===== src/rtl/lift_call_scheduler.sv =====
// Three-stop lift call scheduler: latches calls, runs a SCAN sequencer,
// and times floor travel and door dwell from a prescaled tick.
module lift_call_scheduler #(
  parameter int NUM_FLOORS   = 3,
  parameter int HOME_FLOOR   = 1,
  parameter int TICK_DIV     = 50000000,
  parameter int TRAVEL_TICKS = 2,
  parameter int DOOR_TICKS   = 3
) (
  input  logic                  i_clk,
  input  logic                  i_rst,
  input  logic [NUM_FLOORS-1:0] i_call_req,
  input  logic                  i_door_hold,
  output logic [1:0]            o_floor,
  output logic                  o_moving,
  output logic                  o_dir_up,
  output logic                  o_door_open,
  output logic                  o_arrive,
  output logic [NUM_FLOORS-1:0] o_pending
);

  localparam int NF   = NUM_FLOORS;
  localparam int PW   = $clog2(TICK_DIV);
  localparam int TMAX = (TRAVEL_TICKS > DOOR_TICKS) ? TRAVEL_TICKS : DOOR_TICKS;
  localparam int TW   = $clog2(TMAX + 1);

  typedef enum logic [1:0] {
    S_IDLE,
    S_MOVE,
    S_OPEN
  } state_t;

  state_t          r_state;
  logic [1:0]      r_floor;
  logic            r_dir;
  logic            r_arrive;
  logic [NF-1:0]   r_pending;
  logic [PW-1:0]   r_pre;
  logic [TW-1:0]   r_ticks;

  logic            w_tick;
  logic            w_arr;
  logic [1:0]      w_next;
  logic [NF-1:0]   w_cur_bit;
  logic [NF-1:0]   w_new_bit;
  logic [NF-1:0]   w_served;
  logic [NF-1:0]   w_req;
  logic [NF-1:0]   w_fwd;
  logic [NF-1:0]   w_bwd;
  logic [NF-1:0]   w_fwd_new;

  function automatic logic [NF-1:0] above(input logic [1:0] f);
    logic [NF-1:0] m;
    for (int i = 0; i < NF; i++) m[i] = (i > int'(f));
    return m;
  endfunction

  function automatic logic [NF-1:0] below(input logic [1:0] f);
    logic [NF-1:0] m;
    for (int i = 0; i < NF; i++) m[i] = (i < int'(f));
    return m;
  endfunction

  assign w_tick = (r_pre == PW'(TICK_DIV - 1));
  assign w_arr  = (r_state == S_MOVE) && w_tick &&
                  (r_ticks == TW'(TRAVEL_TICKS - 1));

  // Next floor is clamped at both ends even though SCAN never asks past them
  always_comb begin
    w_next = r_floor;
    if (r_dir) begin
      if (r_floor != 2'(NF - 1)) w_next = r_floor + 2'd1;
    end else begin
      if (r_floor != 2'd0) w_next = r_floor - 2'd1;
    end
  end

  assign w_cur_bit = NF'(1) << r_floor;
  assign w_new_bit = NF'(1) << w_next;
  assign w_req     = r_pending | i_call_req;
  assign w_fwd     = r_dir ? above(r_floor) : below(r_floor);
  assign w_bwd     = r_dir ? below(r_floor) : above(r_floor);
  assign w_fwd_new = r_dir ? above(w_next) : below(w_next);

  always_comb begin
    w_served = '0;
    if (r_state != S_MOVE) w_served = w_cur_bit;
    else if (w_arr)        w_served = w_new_bit;
  end

  always_ff @(posedge i_clk) begin
    if (i_rst) begin
      r_state   <= S_IDLE;
      r_floor   <= 2'(HOME_FLOOR);
      r_dir     <= 1'b1;
      r_arrive  <= 1'b0;
      r_pending <= '0;
      r_pre     <= '0;
      r_ticks   <= '0;
    end else begin
      r_pending <= w_req & ~w_served;
      r_arrive  <= 1'b0;
      r_pre     <= w_tick ? '0 : r_pre + 1'b1;
      unique case (r_state)
        S_IDLE: begin
          if (|(w_req & w_cur_bit)) begin
            r_state <= S_OPEN;
            r_pre   <= '0;
            r_ticks <= '0;
          end else if (|(r_pending & w_fwd)) begin
            r_state <= S_MOVE;
            r_pre   <= '0;
            r_ticks <= '0;
          end else if (|(r_pending & w_bwd)) begin
            r_state <= S_MOVE;
            r_dir   <= ~r_dir;
            r_pre   <= '0;
            r_ticks <= '0;
          end
        end
        S_MOVE: begin
          if (w_arr) begin
            r_floor  <= w_next;
            r_arrive <= 1'b1;
            r_ticks  <= '0;
            if (|(w_req & w_new_bit)) r_state <= S_OPEN;
            else if (!(|(r_pending & w_fwd_new))) r_state <= S_IDLE;
          end else if (w_tick) begin
            r_ticks <= r_ticks + 1'b1;
          end
        end
        S_OPEN: begin
          // A repeat call or held button restarts the whole dwell
          if (i_door_hold || |(i_call_req & w_cur_bit)) begin
            r_pre   <= '0;
            r_ticks <= '0;
          end else if (w_tick) begin
            if (r_ticks == TW'(DOOR_TICKS - 1)) begin
              r_state <= S_IDLE;
              r_ticks <= '0;
            end else begin
              r_ticks <= r_ticks + 1'b1;
            end
          end
        end
        default: r_state <= S_IDLE;
      endcase
    end
  end

  assign o_floor     = r_floor;
  assign o_moving    = (r_state == S_MOVE);
  assign o_dir_up    = r_dir;
  assign o_door_open = (r_state == S_OPEN);
  assign o_arrive    = r_arrive;
  assign o_pending   = r_pending;

endmodule


===== config.mk =====
export PLATFORM = asap7
export DESIGN_NAME = lift_call_scheduler
export DESIGN_NICKNAME = d
export VERILOG_FILES = /design/src/rtl/lift_call_scheduler.sv
export SDC_FILE = /design/constraint.sdc
export NUM_CORES = 1
export LEC_CHECK = 0
export BUFFER_PORTS_ARGS = -buffer_cell BUFx2_ASAP7_75t_R
export CAP_MARGIN = 20
export CELL_PAD_IN_SITES_DETAIL_PLACEMENT = 0
export CELL_PAD_IN_SITES_GLOBAL_PLACEMENT = 2
export CORE_MARGIN = 1
export CORE_UTILIZATION = 40
export CORNER = BC
export DETAILED_ROUTE_END_ITERATION = 8
export PLACE_DENSITY_LB_ADDON = 0.1
export SLEW_MARGIN = 20
export SYNTH_ARGS = -nofsm -noshare
export SYNTH_HDL_FRONTEND = slang
export SYNTH_SLANG_ARGS = --single-unit

===== constraint.sdc =====
# times in ps, capacitances in fF
create_clock -name i_clk -period 390 [get_ports i_clk]
set_input_delay 58.5 -clock i_clk [delete_from_list [all_inputs] [get_ports i_clk]]
set_output_delay 58.5 -clock i_clk [all_outputs]
set_load 2 [all_outputs]

* Yosys cells after proc, flatten, opt, wreduce, memory -nomap -nowiden
Index checks and enable logic that the tools add are counted.
** Cells by class
- Bitwise gates (word level) :: 13
- Equal/unequal tests :: 15
- Shift-type cells :: 2
- $lt $le $gt $ge :: 10
- Add/sub/neg operators :: 4
- Muxes and demuxes :: 34
- Reductions and logical operators :: 17
** Operators by type and width (number)
- $mux 26 :: 5
- $pmux 26 s2 :: 1
- $mux 2 :: 20
- $add 26x1->26 const B :: 1
- $eq 26x26->1 const B :: 1
- $and 3x3->3 :: 7
- $reduce_or 3->1 :: 6
- $mux 3 :: 5
- $pmux 2 s3 :: 2
- $lt 1x2->1 const A :: 4
- $ne 2x1->1 const B :: 4
- $reduce_and 4->1 :: 2
- $ne 3x1->1 const B :: 2
- $reduce_and 6->1 :: 1
- $shl 1x2->3 const A :: 2
- $add 2x1->2 const B :: 2
- $eq 2x1->1 const B :: 2
- $eq 2x2->1 const B :: 2
- $gt 1x2->1 const A :: 2
- $gt 2x2->1 const A :: 2
- $lt 2x2->1 const A :: 2
- $ne 2x2->1 const B :: 2
- $ne 4x4->1 const B :: 1
- $not 1->1 :: 4
- other kinds (12) :: 13
** Word-level totals
- Register bits :: 37
- Input bits :: 6

* Depth between registers and ports, before layout
Gate-level depths: netlist of run 1.
- Depth after elaboration :: 11
- Gate-level depth with buffers :: 11

* Worst setup path after synthesis of run 1
No wires, ideal clock.
- Kind :: reg-to-reg
- Start point :: register r_pre[0]
- End point :: register r_pre[22]
- Stages on the path, launching flop included :: 9
- Buffers on the path :: 1
- Data arrival time :: 272.1 ps
- Setup slack :: 103.0 ps
- Data required time :: 375.1 ps
- Library setup time :: 14.9 ps
- Path through :: DFFHQNx1 > OR5x1 > BUFx6f > OR4x2 > OR3x2 > OR4x2 > OR3x2 > XOR2x2 > AND2x4
** On the way
- Word-level cells in the longest chain between the ends :: 6
** Ends and longest elaborated chain
- from (decl) :: RTL line 38 : logic [PW-1:0] r_pre;
- from (signal assigned) :: RTL line 103 : r_pre <= w_tick ? '0 : r_pre + 1'b1;
- $add 26x1->26 or $eq 26x26->1 (tied branches) :: RTL line 103, 64
- $mux 26 * :: RTL line 103
- $mux 26 :: RTL line 114 : end else if (|(r_pending & w_bwd)) begin
- $mux 26 :: RTL line 110 : end else if (|(r_pending & w_fwd)) begin
- $mux 26 :: RTL line 106 : if (|(w_req & w_cur_bit)) begin
- $pmux 26 s2 * :: RTL line 104 : unique case (r_state)
Every way passes the cells marked *; elsewhere a longest branch is shown, timed or not.
A chain may end at the register's enable or synchronous reset.

* Worst setup path in the final report of run 1
Ends and elaborated chain as after synthesis.

==> impl_results.md, run 1 <==
* Hold_ws at between 20 and 30 ps
* Critical path fanouts, max at 10
* Syn Inst Count at roughly 250
* Crit Path Class: reg2reg
* Num ports at 15
* Vias at roughly 2,200
* Post-CTS sizing at 0
* Setup_tns at 0 ps
* Commonest non-fill, non-tap cell in the layout: DFFHQNx1
* Yosys cell types at 37
* Fin. Hold Viols at 0
* DRC Markers at 0
* Hold Path Stages at 2
* M2 usage at 0.1442
* Most used routing layer: M2
* Req. time, crit path at approximately 420 ps
* Fill count at roughly 410
* Clk root buf: BUFx2
* Placed wire-length estimate at 414.1 um
* Max-cap viol count at 0
* Routed wire length at between 500 and 600 um
* VDD IR max at ~2.5 mV
* Area fraction in and, or, nand and nor cells after synthesis at 0.3922
* Mapped Avg Cell Area at 0.1235 sq um
* Pin count of the biggest net entering global routing at 27
* Post-CTS setup buffer count at 0
* Async S/R FF share, synth at 0
* Adder-Cell Fraction of Synth Area at 0
* Finish-stage setup viols at 0
* Sequential group share of total power at 0.455
* CTS tree: done
* Layout cell share with drive strength beyond 1 at 0.3022
* N_diodes at 0
* WL/cell at about 1.7 um
* Core area at ~76 sq um
* Starting Density at 0.4126
* FF/Latch Area at 10.79 sq um
* M3 capacity usage during global routing at 0.1101
* Warning count from the yosys run at 1
* Pleak at roughly 22 nW
* Status: finished clean
* RSZ-0062 raised after global routing: false
* Cells after DPL at between 300 and 400
* Fmax at between 3000 and 4000 MHz
* Chip width at around 11 um
* Crit path launch type: flop
* Avg Vias per Cell at ~6.6
* P_int at about 250 uW
* Remaining global-route overflow at 0
* Max Slew Vio Count at 0
* Slew @ Worst Pin at 81.86 ps
* First-pass GRT wire length at around 900 um
* Clock Path Buffers at 2
* Worst slew margin at 0.7442
* Sequential cell area fraction in the yosys report at 0.3439
* Die Y at approximately 11 um
* Gr usage total at 0.05892
* Syn Nets at 260
* Main combinational cell family by area after synthesis: simple AND/OR/NAND/NOR gates
* Switching power share of the total at 0.2830
* Xor/xnor share of the synthesized area at 0.04136
* Tmin final at about 300 ps
* Area occupied by multi-input gates at around 19 sq um
* RePlAce Congestion at between 0.5 and 0.6
* Main flop type after synthesis: DFFHQNx1
* Power, Total at 352.3 uW
* Most frequent cells in the layout: DFFHQNx1 (37), INVx1 (28), NAND2x1 (25), AND3x1 (25), BUFx2 (19)
* NetSw at 99.71 uW
* DRT iter0 DRCs at 55
* Final #Nets at between 200 and 300
* # clock sinks at 37
* Synth Register Bits at 37
* Post-route ant nets at 0
* Power Density at 10,140 nW/um^2
* GR Util M4 at 0.01805
* Clock Skew at ~3.8 ps
* PortBufs at 14
* Crit. End Element: flop
* Combinational Power Share at 0.182
* TritonCTS Buffers at 5
* Area delta synth->final at 10.78%
* Die footprint at ~120 sq um
* Fin util at 0.4571
* Vias in the first global route at 1,974
* # rows at 32
* # hold bufs at CTS at 0
* Clock power share at 0.363
* Hold Path Class: in2reg
* Final cell count without fillers at roughly 330
* Clock latency on the worst-skew pair at 40 ps
* Fin crit share at 0.7799
* Reg2reg path depth at 7
* Compound-Gate Fraction of Synth Area at 0.1571
* Clock-pin slew on the worst setup and hold paths at just over 30 ps
* Mapped Area at approximately 31 sq um
* Pre-antenna DRT Iters at 2
* H-tree lvl count at 2
* Worst Path Arrival at between 300 and 400 ps
==> logic make-up (layout without fill, tap and decap cells) <==
logic type | Yosys count | count (layout)
AND/OR/NAND/NOR | 129 | 129
buffers and inverters | 38 | 52
XOR/XNOR | 8 | 8
AO/OA/AOI/OAI | 42 | 42
flip-flops | 37 | 37
==> registers in the layout, summed over array words and instances, names as in the netlist <==
name       flops
r_pre         26
o_pending      3
o_floor        2
r_state        2
r_ticks        2
o_arrive       1
o_dir_up       1
==> worst paths after layout <==
kind	startpoint	slack (ps)	to
max	r_pre[0]$_SDFF_PP0_	86	r_pre[22]$_SDFF_PP0_
min	i_rst	29	r_state[0]$_SDFFE_PP0P_
max reg2reg	r_pre[0]$_SDFF_PP0_	86	r_pre[22]$_SDFF_PP0_
min reg2reg	r_pre[6]$_SDFF_PP0_	45	r_pre[6]$_SDFF_PP0_
==> power by group through the flow <==
stage	logic [mW]	registers, mW	clock network, mW
after global placement	0.0643	0.166	0
after global routing	0.0676	0.161	0.134
final	0.0640	0.160	0.128
after detailed placement	0.0639	0.166	0
after CTS	0.0642	0.160	0.130
after floorplan	0.0572	0.164	0
==> synthesized netlist by cell type, types with 5 or more instances <==
master / count / area (sq um)
BUFx2: 7 / 0.5103
OR3x1: 15 / 1.312
AO21x1: 10 / 0.8748
AND2x2: 15 / 1.312
OR2x2: 9 / 0.7873
NAND2x1: 25 / 2.187
XOR2x2: 5 / 0.8019
INVx1: 28 / 1.225
AO221x1: 5 / 0.7290
NOR2x1: 6 / 0.5249
OA211x2: 7 / 0.8165
OR4x1: 7 / 0.7144
OAI21x1: 7 / 0.8165
DFFHQNx1: 37 / 10.79
AND3x1: 25 / 2.187
==> per-layer routing <==
| layer | routed length (um) | vias to the layer above |
|---|---|---|
| M7 | 0 | - |
| M6 | 0 | 0 |
| M5 | 12 | 0 |
| M4 | 28 | 17 |
| M3 | 258 | 78 |
| M2 | 261 | 1182 |
| M1 | - | 908 |
==> layout make-up <==
class,count,share of cell area
clock buffers,7,0.02978
flip-flops and latches,37,0.3104
multi-input cells,179,0.5331
well taps,64,0.05369
inverters,28,0.03523
repair buffers,16,0.03440
clock inverters,1,0.003356
==> metrics by stage <==
| stage | setup slack (ps) | instance area, sq um |
|---|---|---|
| after global placement | 86.64 | 33.61 |
| final | 85.82 | 34.76 |
| after floorplan | 103.0 | 31.38 |
| after CTS | 84.57 | 34.76 |
| after global routing | 79.34 | 34.76 |
| after detailed placement | 85.03 | 33.61 |
==> critical path, stage by stage (launching register included) <==
cell	delay [ps]
DFFHQNx1	52
OR5x1	54
OR4x2	47
OR3x2	31
OR4x2	40
OR3x2	31
XOR2x2	26
AND2x4	13
Note: power is estimated with default switching activity, not from simulation.
==> run 2: changes to the inputs <==
--- a/config.mk
+++ b/config.mk
@@ -10,7 +10,7 @@
 export CELL_PAD_IN_SITES_DETAIL_PLACEMENT = 0
 export CELL_PAD_IN_SITES_GLOBAL_PLACEMENT = 2
 export CORE_MARGIN = 1
-export CORE_UTILIZATION = 40
+export CORE_UTILIZATION = 36
 export CORNER = BC
 export DETAILED_ROUTE_END_ITERATION = 8
 export PLACE_DENSITY_LB_ADDON = 0.1
==> constraint.sdc (replaced) <==
# times in ps, capacitances in fF
create_clock -name i_clk -period 250 [get_ports i_clk]
set_input_delay 37.5 -clock i_clk [delete_from_list [all_inputs] [get_ports i_clk]]
set_output_delay 37.5 -clock i_clk [all_outputs]
set_load 2 [all_outputs]
==> impl_results.md, run 2 (synthesized netlist as in run 1, its figures left out) <==
* Num ports at 15 (unchanged)
* Largest register FFs at 26 (unchanged)
* Req. time, crit path at 282 ps (-141 ps)
* TritonCTS Buffers at 5 (unchanged)
* Max-cap viol count at 0 (unchanged)
* Worst path depth at 7 (unchanged)
* Pin count of the biggest net entering global routing at 14 (-48%)
* Status: finished clean
* Worst slew margin at 0.8476 (+0.1034)
* Finish-stage setup viols at 0 (unchanged)
* Die Y at 11.34 um (+4.4%)
* Power, Total at 480.0 uW (+36%)
* CP Cell Sequence: OR5x1 -> OR4x2 -> OR3x2 -> OR4x2 -> OR3x2 -> XOR2x2 -> AND2x4
* Hold Path Stages at 2 (unchanged)
* RSZ-0062 raised after global routing: false
* Avg Vias per Cell at 6.407 (-2.7%)
* Slew @ Worst Pin at 48.76 ps (-33.10 ps)
* Starting Density at 0.3680 (-0.04459)
* WL/cell at 1.692 um (+0.33%)
* DP Worst Slack at -2.628 ps (-87.65 ps)
* Clk root buf: BUFx2
* Crit Path Class: reg2reg
* Die footprint at 128.5 sq um (+9.0%)
* DRT iter0 DRCs at 77 (+40%)
* N_diodes at 0 (unchanged)
* Clock-pin slew on the worst setup and hold paths at 26 ps (-5 ps)
* # clock sinks at 37 (unchanged)
* Fmax at 4065 MHz (+24%)
* PortBufs at 14 (unchanged)
* Power Density at 13,040 nW/um^2 (+29%)
* Max Slew Vio Count at 0 (unchanged)
* VDD IR max at 2.757 mV (+10%)
* Pleak at 25.19 nW (+14%)
* Gr usage total at 0.06285 (+0.003932)
* Setup ws final at 3.992 ps (-81.83 ps)
* Placed wire-length estimate at 480.2 um (+16%)
* Most frequent cells in the layout: DFFHQNx1 (37), BUFx3 (31), INVx1 (28), NAND2x1 (25), AND3x1 (25)
* Pre-antenna DRT Iters at 4 (+2)
* Core area at 85.26 sq um (+12%)
* Post-route ant nets at 0 (unchanged)
* Final #Nets at 302 (+11%)
* Fin crit share at 0.9840 (+0.2041)
* Clock Path Buffers at 2 (unchanged)
* Hold Path Class: in2reg
* RePlAce Congestion at 0.5547 (+4.9%)
* CTS tree: done
* Remaining global-route overflow at 0 (unchanged)
* Clock Skew at 3.458 ps (-0.3130 ps)
* H-tree lvl count at 2 (unchanged)
* First-pass GRT wire length at 1011 um (+10%)
* Fin. Hold Viols at 0 (unchanged)
* Critical path fanouts, max at 5 (-5)
* Max incr delay on CP at 41 ps (-13 ps)
* Crit path launch type: flop
* Commonest non-fill, non-tap cell in the layout: DFFHQNx1
* Tmin final at 246.0 ps (-58.17 ps)
* Fill count at 463 (+12%)
* Vias at 2,332 (+6.7%)
* Chip width at 11.34 um (+4.4%)
* # rows at 34 (+6.3%)
* Layout cell share with drive strength beyond 1 at 0.3682 (+0.06600)
* # hold bufs at CTS at 0 (unchanged)
* Worst path top cell family by delay: simple AND/OR/NAND/NOR gates
* DRC Markers at 0 (unchanged)
* Area delta synth->final at 17.33%
* Reg2reg path depth at 7 (unchanged)
* Crit. End Element: flop
* Vias in the first global route at 2,194 (+11%)
* Slowest cell on the critical path: DFFHQNx1
* Routed wire length at 616 um (+10%)
* Most flops, register: r_pre
* Clock latency on the worst-skew pair at 38 ps (-2 ps)
* Worst Path Arrival at 278 ps (-59 ps)
* Buf/Inv on CP at 0 (unchanged)
[run 2: cell types whose count changed in the layout (fill, tap and decap cells not counted)]
cell    before  now
BUFx24       1    0
BUFx3        2   31
BUFx12       1    0
BUFx4f       0    1
INVx6        1    0
BUFx2       19   20
[run 2: layout make-up]
cell class                 instances  area (sq um)  area share
clock buffer                       7        0.5540     0.01505
inverter                          28         1.225     0.03327
multi-input combinational        179         18.53      0.5034
sequential                        37         10.79      0.2931
tap                               68         1.983     0.05386
timing repair buffer              45         3.732      0.1014
[run 2: repair_timing]
item / CTS / global route
resized for setup: 0 / 0
setup buffers: 0 / 1
endpoints found under the setup margin: 1 / 1
pin swaps: 1 / 4
[run 2: per-layer routing]
layer  wire, um  track usage
M5           13      0.01732
M4           34      0.01381
M6            0            0
M2          260       0.1429
M7            0            0
M3          307       0.1302
[run 2: metrics by stage]
step           cells  utilization  hold slack (ps)  TNS [ps]  instance area (sq um)
4_1_cts          363       0.4307            9.397         0                  36.73
2_1_floorplan    254            -            32.76    -116.2                  31.49
3_5_place_dp     356       0.4242            44.03    -2.628                  36.17
6_report         364       0.4318            9.905         0                  36.81
5_1_grt          364       0.4318            8.809         0                  36.81
3_3_place_gp     356       0.4242            44.13    -2.025                  36.17
[run 2: report_power, final]
| group | total (mW) | switching (mW) | leakage, nW | internal, mW |
|---|---|---|---|---|
| Combinational | 0.119 | 0.0611 | 18.8 | 0.0578 |
| Clock | 0.116 | 0.0744 | 0.348 | 0.0418 |
| Sequential | 0.245 | 0.00940 | 6.00 | 0.235 |
| Total | 0.480 | 0.145 | 25.2 | 0.335 |
[run 2: worst paths after layout]
path                             from                      end  slack [ps]
setup / recovery  r_pre[4]$_SDFF_PP0_     r_pre[22]$_SDFF_PP0_           4
hold / removal                  i_rst  r_state[0]$_SDFFE_PP0P_          10
setup reg to reg  r_pre[4]$_SDFF_PP0_     r_pre[22]$_SDFF_PP0_           4
hold reg to reg   r_pre[6]$_SDFF_PP0_      r_pre[6]$_SDFF_PP0_          45
==> run 3: changes to the inputs <==
--- a/config.mk
+++ b/config.mk
@@ -5,6 +5,7 @@
 export SDC_FILE = /design/constraint.sdc
 export NUM_CORES = 1
 export LEC_CHECK = 0
+export ABC_AREA = 1
 export BUFFER_PORTS_ARGS = -buffer_cell BUFx2_ASAP7_75t_R
 export CAP_MARGIN = 20
 export CELL_PAD_IN_SITES_DETAIL_PLACEMENT = 0
==> impl_results.md, run 3 <==
* Setup_tns at 0 ps (unchanged)
* Core area at 102.0 sq um (+20%)
* Gr usage total at 0.05629 (-0.006567)
* Main flop type after synthesis: DFFHQNx1
* Die footprint at 149.7 sq um (+17%)
* Worst slew margin at 0.8175 (-0.03016)
* P_int at 328.3 uW (-2.0%)
* Tmin final at 231.4 ps (-14.66 ps)
* Clock Skew at 3.758 ps (+0.3002 ps)
* TritonCTS Buffers at 5 (unchanged)
* Placed wire-length estimate at 525.6 um (+9.5%)
* Combinational Power Share at 0.270 (+0.022)
* Max incr delay on CP at 56 ps (+15 ps)
* H-tree lvl count at 2 (unchanged)
* Pleak at 25.40 nW (+0.82%)
* Slew @ Worst Pin at 58.41 ps (+9.652 ps)
* DR WL M3 at 334 um (+8.8%)
* Vias in the first global route at 2,327 (+6.1%)
* Clk root buf: BUFx2
* Die Y at 12.24 um (+7.9%)
* Clock-pin slew on the worst setup and hold paths at 25 ps (about the same)
* WL M4 at 20 um (-41%)
* Slowest cell on the critical path: DFFHQNx2
* Sequential cell area fraction in the yosys report at 0.2860 (-0.05782)
* Pin count of the biggest net entering global routing at 19 (+5)
* Req. time, crit path at 278 ps (-4 ps)
* Async S/R FF share, synth at 0 (unchanged)
* Final #Nets at 355 (+18%)
* Power, Total at 493.9 uW (+2.9%)
* Warning count from the yosys run at 1 (unchanged)
* Chip width at 12.24 um (+7.9%)
* First-pass GRT wire length at 1096 um (+8.4%)
* Crit Path Class: reg2reg
* R2R setup slack at 19 ps (+15 ps)
* Sequential group share of total power at 0.493 (-0.017)
* Commonest non-fill, non-tap cell in the layout: NOR2x1
* Routed wire length at 652 um (+5.8%)
* Largest register FFs at 26 (unchanged)
* Power Density at 11,900 nW/um^2 (-8.7%)
* Synth Register Bits at 37 (unchanged)
* Pre-antenna DRT Iters at 2 (-2)
* VDD IR max at 3.582 mV (+30%)
* # hold bufs at CTS at 0 (unchanged)
* Post-CTS setup buffer count at 0 (unchanged)
* Fin. Hold Viols at 0 (unchanged)
* Most common cell in the netlist: NOR2x1
* Syn Nets at 332 (+28%)
* Remaining global-route overflow at 0 (unchanged)
* Max-cap viol count at 0 (unchanged)
* Top cells by count, synth: NOR2x1 (72), INVx1 (48), NAND2x1 (48)
* N_diodes at 0 (unchanged)
* PortBufs at 14 (unchanged)
* WL/cell at 1.541 um (-8.9%)
* Layout cell share with drive strength beyond 1 at 0.2235 (-0.1447)
* Fmax at 4322 MHz (+6.3%)
* Status: finished clean
* Mapped Avg Cell Area at 0.1157 sq um (-6.3%)
* Switching power share of the total at 0.3352 (+0.03338)
* Fin crit share at 0.9254 (-0.05862)
* Syn Inst Count at 326 (+28%)
* # rows at 37 (+8.8%)
* Post-route ant nets at 0 (unchanged)
* Post-route cell area at 41.51 sq um (+13%)
* CP Cell Sequence: INVx2 -> NAND2x1 -> NOR2x1 -> NOR2x1 -> NAND3x1 -> NOR2x1 -> NAND2x1 -> NAND2x1 -> OAI21x1 -> BUFx6f -> AOI21x1
* CTS tree: done
* NetSw at 165.5 uW (+14%)
* Most flops, register: r_pre
* Mapped Area at 37.72 sq um (+20%)
* Yosys cell types at 25 (-32%)
* Max Slew Vio Count at 0 (unchanged)
* Crit. End Element: flop
* Synth top area share at 0.2860 (-0.05782)
* Clock Path Buffers at 2 (unchanged)
* # clock sinks at 37 (unchanged)
* Avg Vias per Cell at 5.610 (-12%)
* RePlAce Congestion at 0.5040 (-9.1%)
* Area delta synth->final at 10.05%
* DRT iter0 DRCs at 33 (-57%)
* Clock power share at 0.236 (-0.006)
* Vias at 2,373 (+1.8%)
* Clock latency on the worst-skew pair at 39 ps (about the same)
* Synth top area cells: DFFHQNx1 (29%), NOR2x1 (17%), NAND2x1 (11%), XOR2x2 (6.0%), INVx1 (5.6%)
* Starting Density at 0.3699 (+0.001950)
* Most frequent cells in the layout: NOR2x1 (72), INVx1 (48), NAND2x1 (48), DFFHQNx1 (35), BUFx2 (20)
* Worst Path Arrival at 259 ps (-19 ps)
* Crit path launch type: flop
* Critical path fanouts, max at 18 (+13)
* RSZ-0062 raised after global routing: false
* Num ports at 15 (unchanged)
* DRC Markers at 0 (unchanged)
* Placed inst area at 40.93 sq um (+13%)
* Synth area leader: DFFHQNx1
* Finish-stage setup viols at 0 (unchanged)
* Hold Path Class: in2reg
* Wl on M2 at 286 um (+10%)
run 3: changes by cell type after synthesis, moves of 8 or more:
cell     before  now
XOR2x2        5   14
NAND3x1       1   11
OAI21x1       7   16
INVx1        28   48
OR3x1        15    1
NAND2x1      25   48
AND3x1       25   13
NOR2x1        6   72
OR2x2         9    1
run 3: metrics by stage:
stage	setup slack [ps]	utilization	std cells	hold slack (ps)
floorplan	19.82	-	326	46.56
global placement	13.19	0.4014	416	48.51
detailed placement	12.83	0.4014	416	48.03
CTS	12.98	0.4068	423	7.286
global route	5.461	0.4071	423	6.142
finish	18.65	0.4071	423	8.443
run 3: power by group through the flow:
stage	Sequential, mW	Clock (mW)	Combinational, mW
3_5_place_dp	0.253	0	0.135
6_report	0.244	0.117	0.133
4_1_cts	0.244	0.120	0.135
5_1_grt	0.245	0.127	0.141
3_3_place_gp	0.253	0	0.135
2_1_floorplan	0.251	0	0.119
run 3: kinds of logic after synthesis:
| group | Yosys count | share of synthesized area |
|---|---|---|
| AO/OA/AOI/OAI | 43 | 0.1260 |
| XOR/XNOR | 19 | 0.08079 |
| buffers and inverters | 60 | 0.08659 |
| flip-flops | 37 | 0.2860 |
| AND/OR/NAND/NOR | 167 | 0.4206 |
run 3: final timing paths:
| path | to | cells past startpoint | from |
|---|---|---|---|
| max | r_pre[23]$_SDFF_PP0_ | 11 | o_floor[0]$_SDFFE_PP1P_ |
| min | r_state[1]$_SDFFE_PP0P_ | 2 | i_rst |
| max reg2reg | r_pre[23]$_SDFF_PP0_ | 11 | o_floor[0]$_SDFFE_PP1P_ |
| min reg2reg | r_pre[0]$_SDFF_PP0_ | 2 | r_pre[0]$_SDFF_PP0_ |
run 3: routing by layer:
layer,part of all wire,GRT usage,vias up
M1,-,-,1052
M2,0.44,0.1241,1256
M3,0.51,0.1209,53
M4,0.031,0.01337,12
M5,0.015,0.01299,0
M6,0,0,0
M7,0,0,-
run 3: area by class of cell:
| type | instances | area (sq um) |
|---|---|---|
| Fill cell | 570 | 60.45 |
| Multi-Input combinational cell | 229 | 23.66 |
| Sequential cell | 37 | 10.82 |
| Inverter | 51 | 2.274 |
| Tap cell | 74 | 2.158 |
| Timing Repair Buffer | 25 | 2.041 |
| Clock buffer | 7 | 0.5540 |
run 3: what timing repair did:
action | 4_1_cts | 5_1_grt
endpoints found under the hold margin | 0 | 0
endpoints found under the setup margin | 0 | 1
resized for setup | 0 | 2
run 3: worst max-delay path: cells and delay by family (launching register included):
family | cells | cell delay, ps
and+or+nand+nor | 7 | 97
AOI/OAI and AO/OA | 2 | 23
DFF | 1 | 56
buffers and inverters | 2 | 38
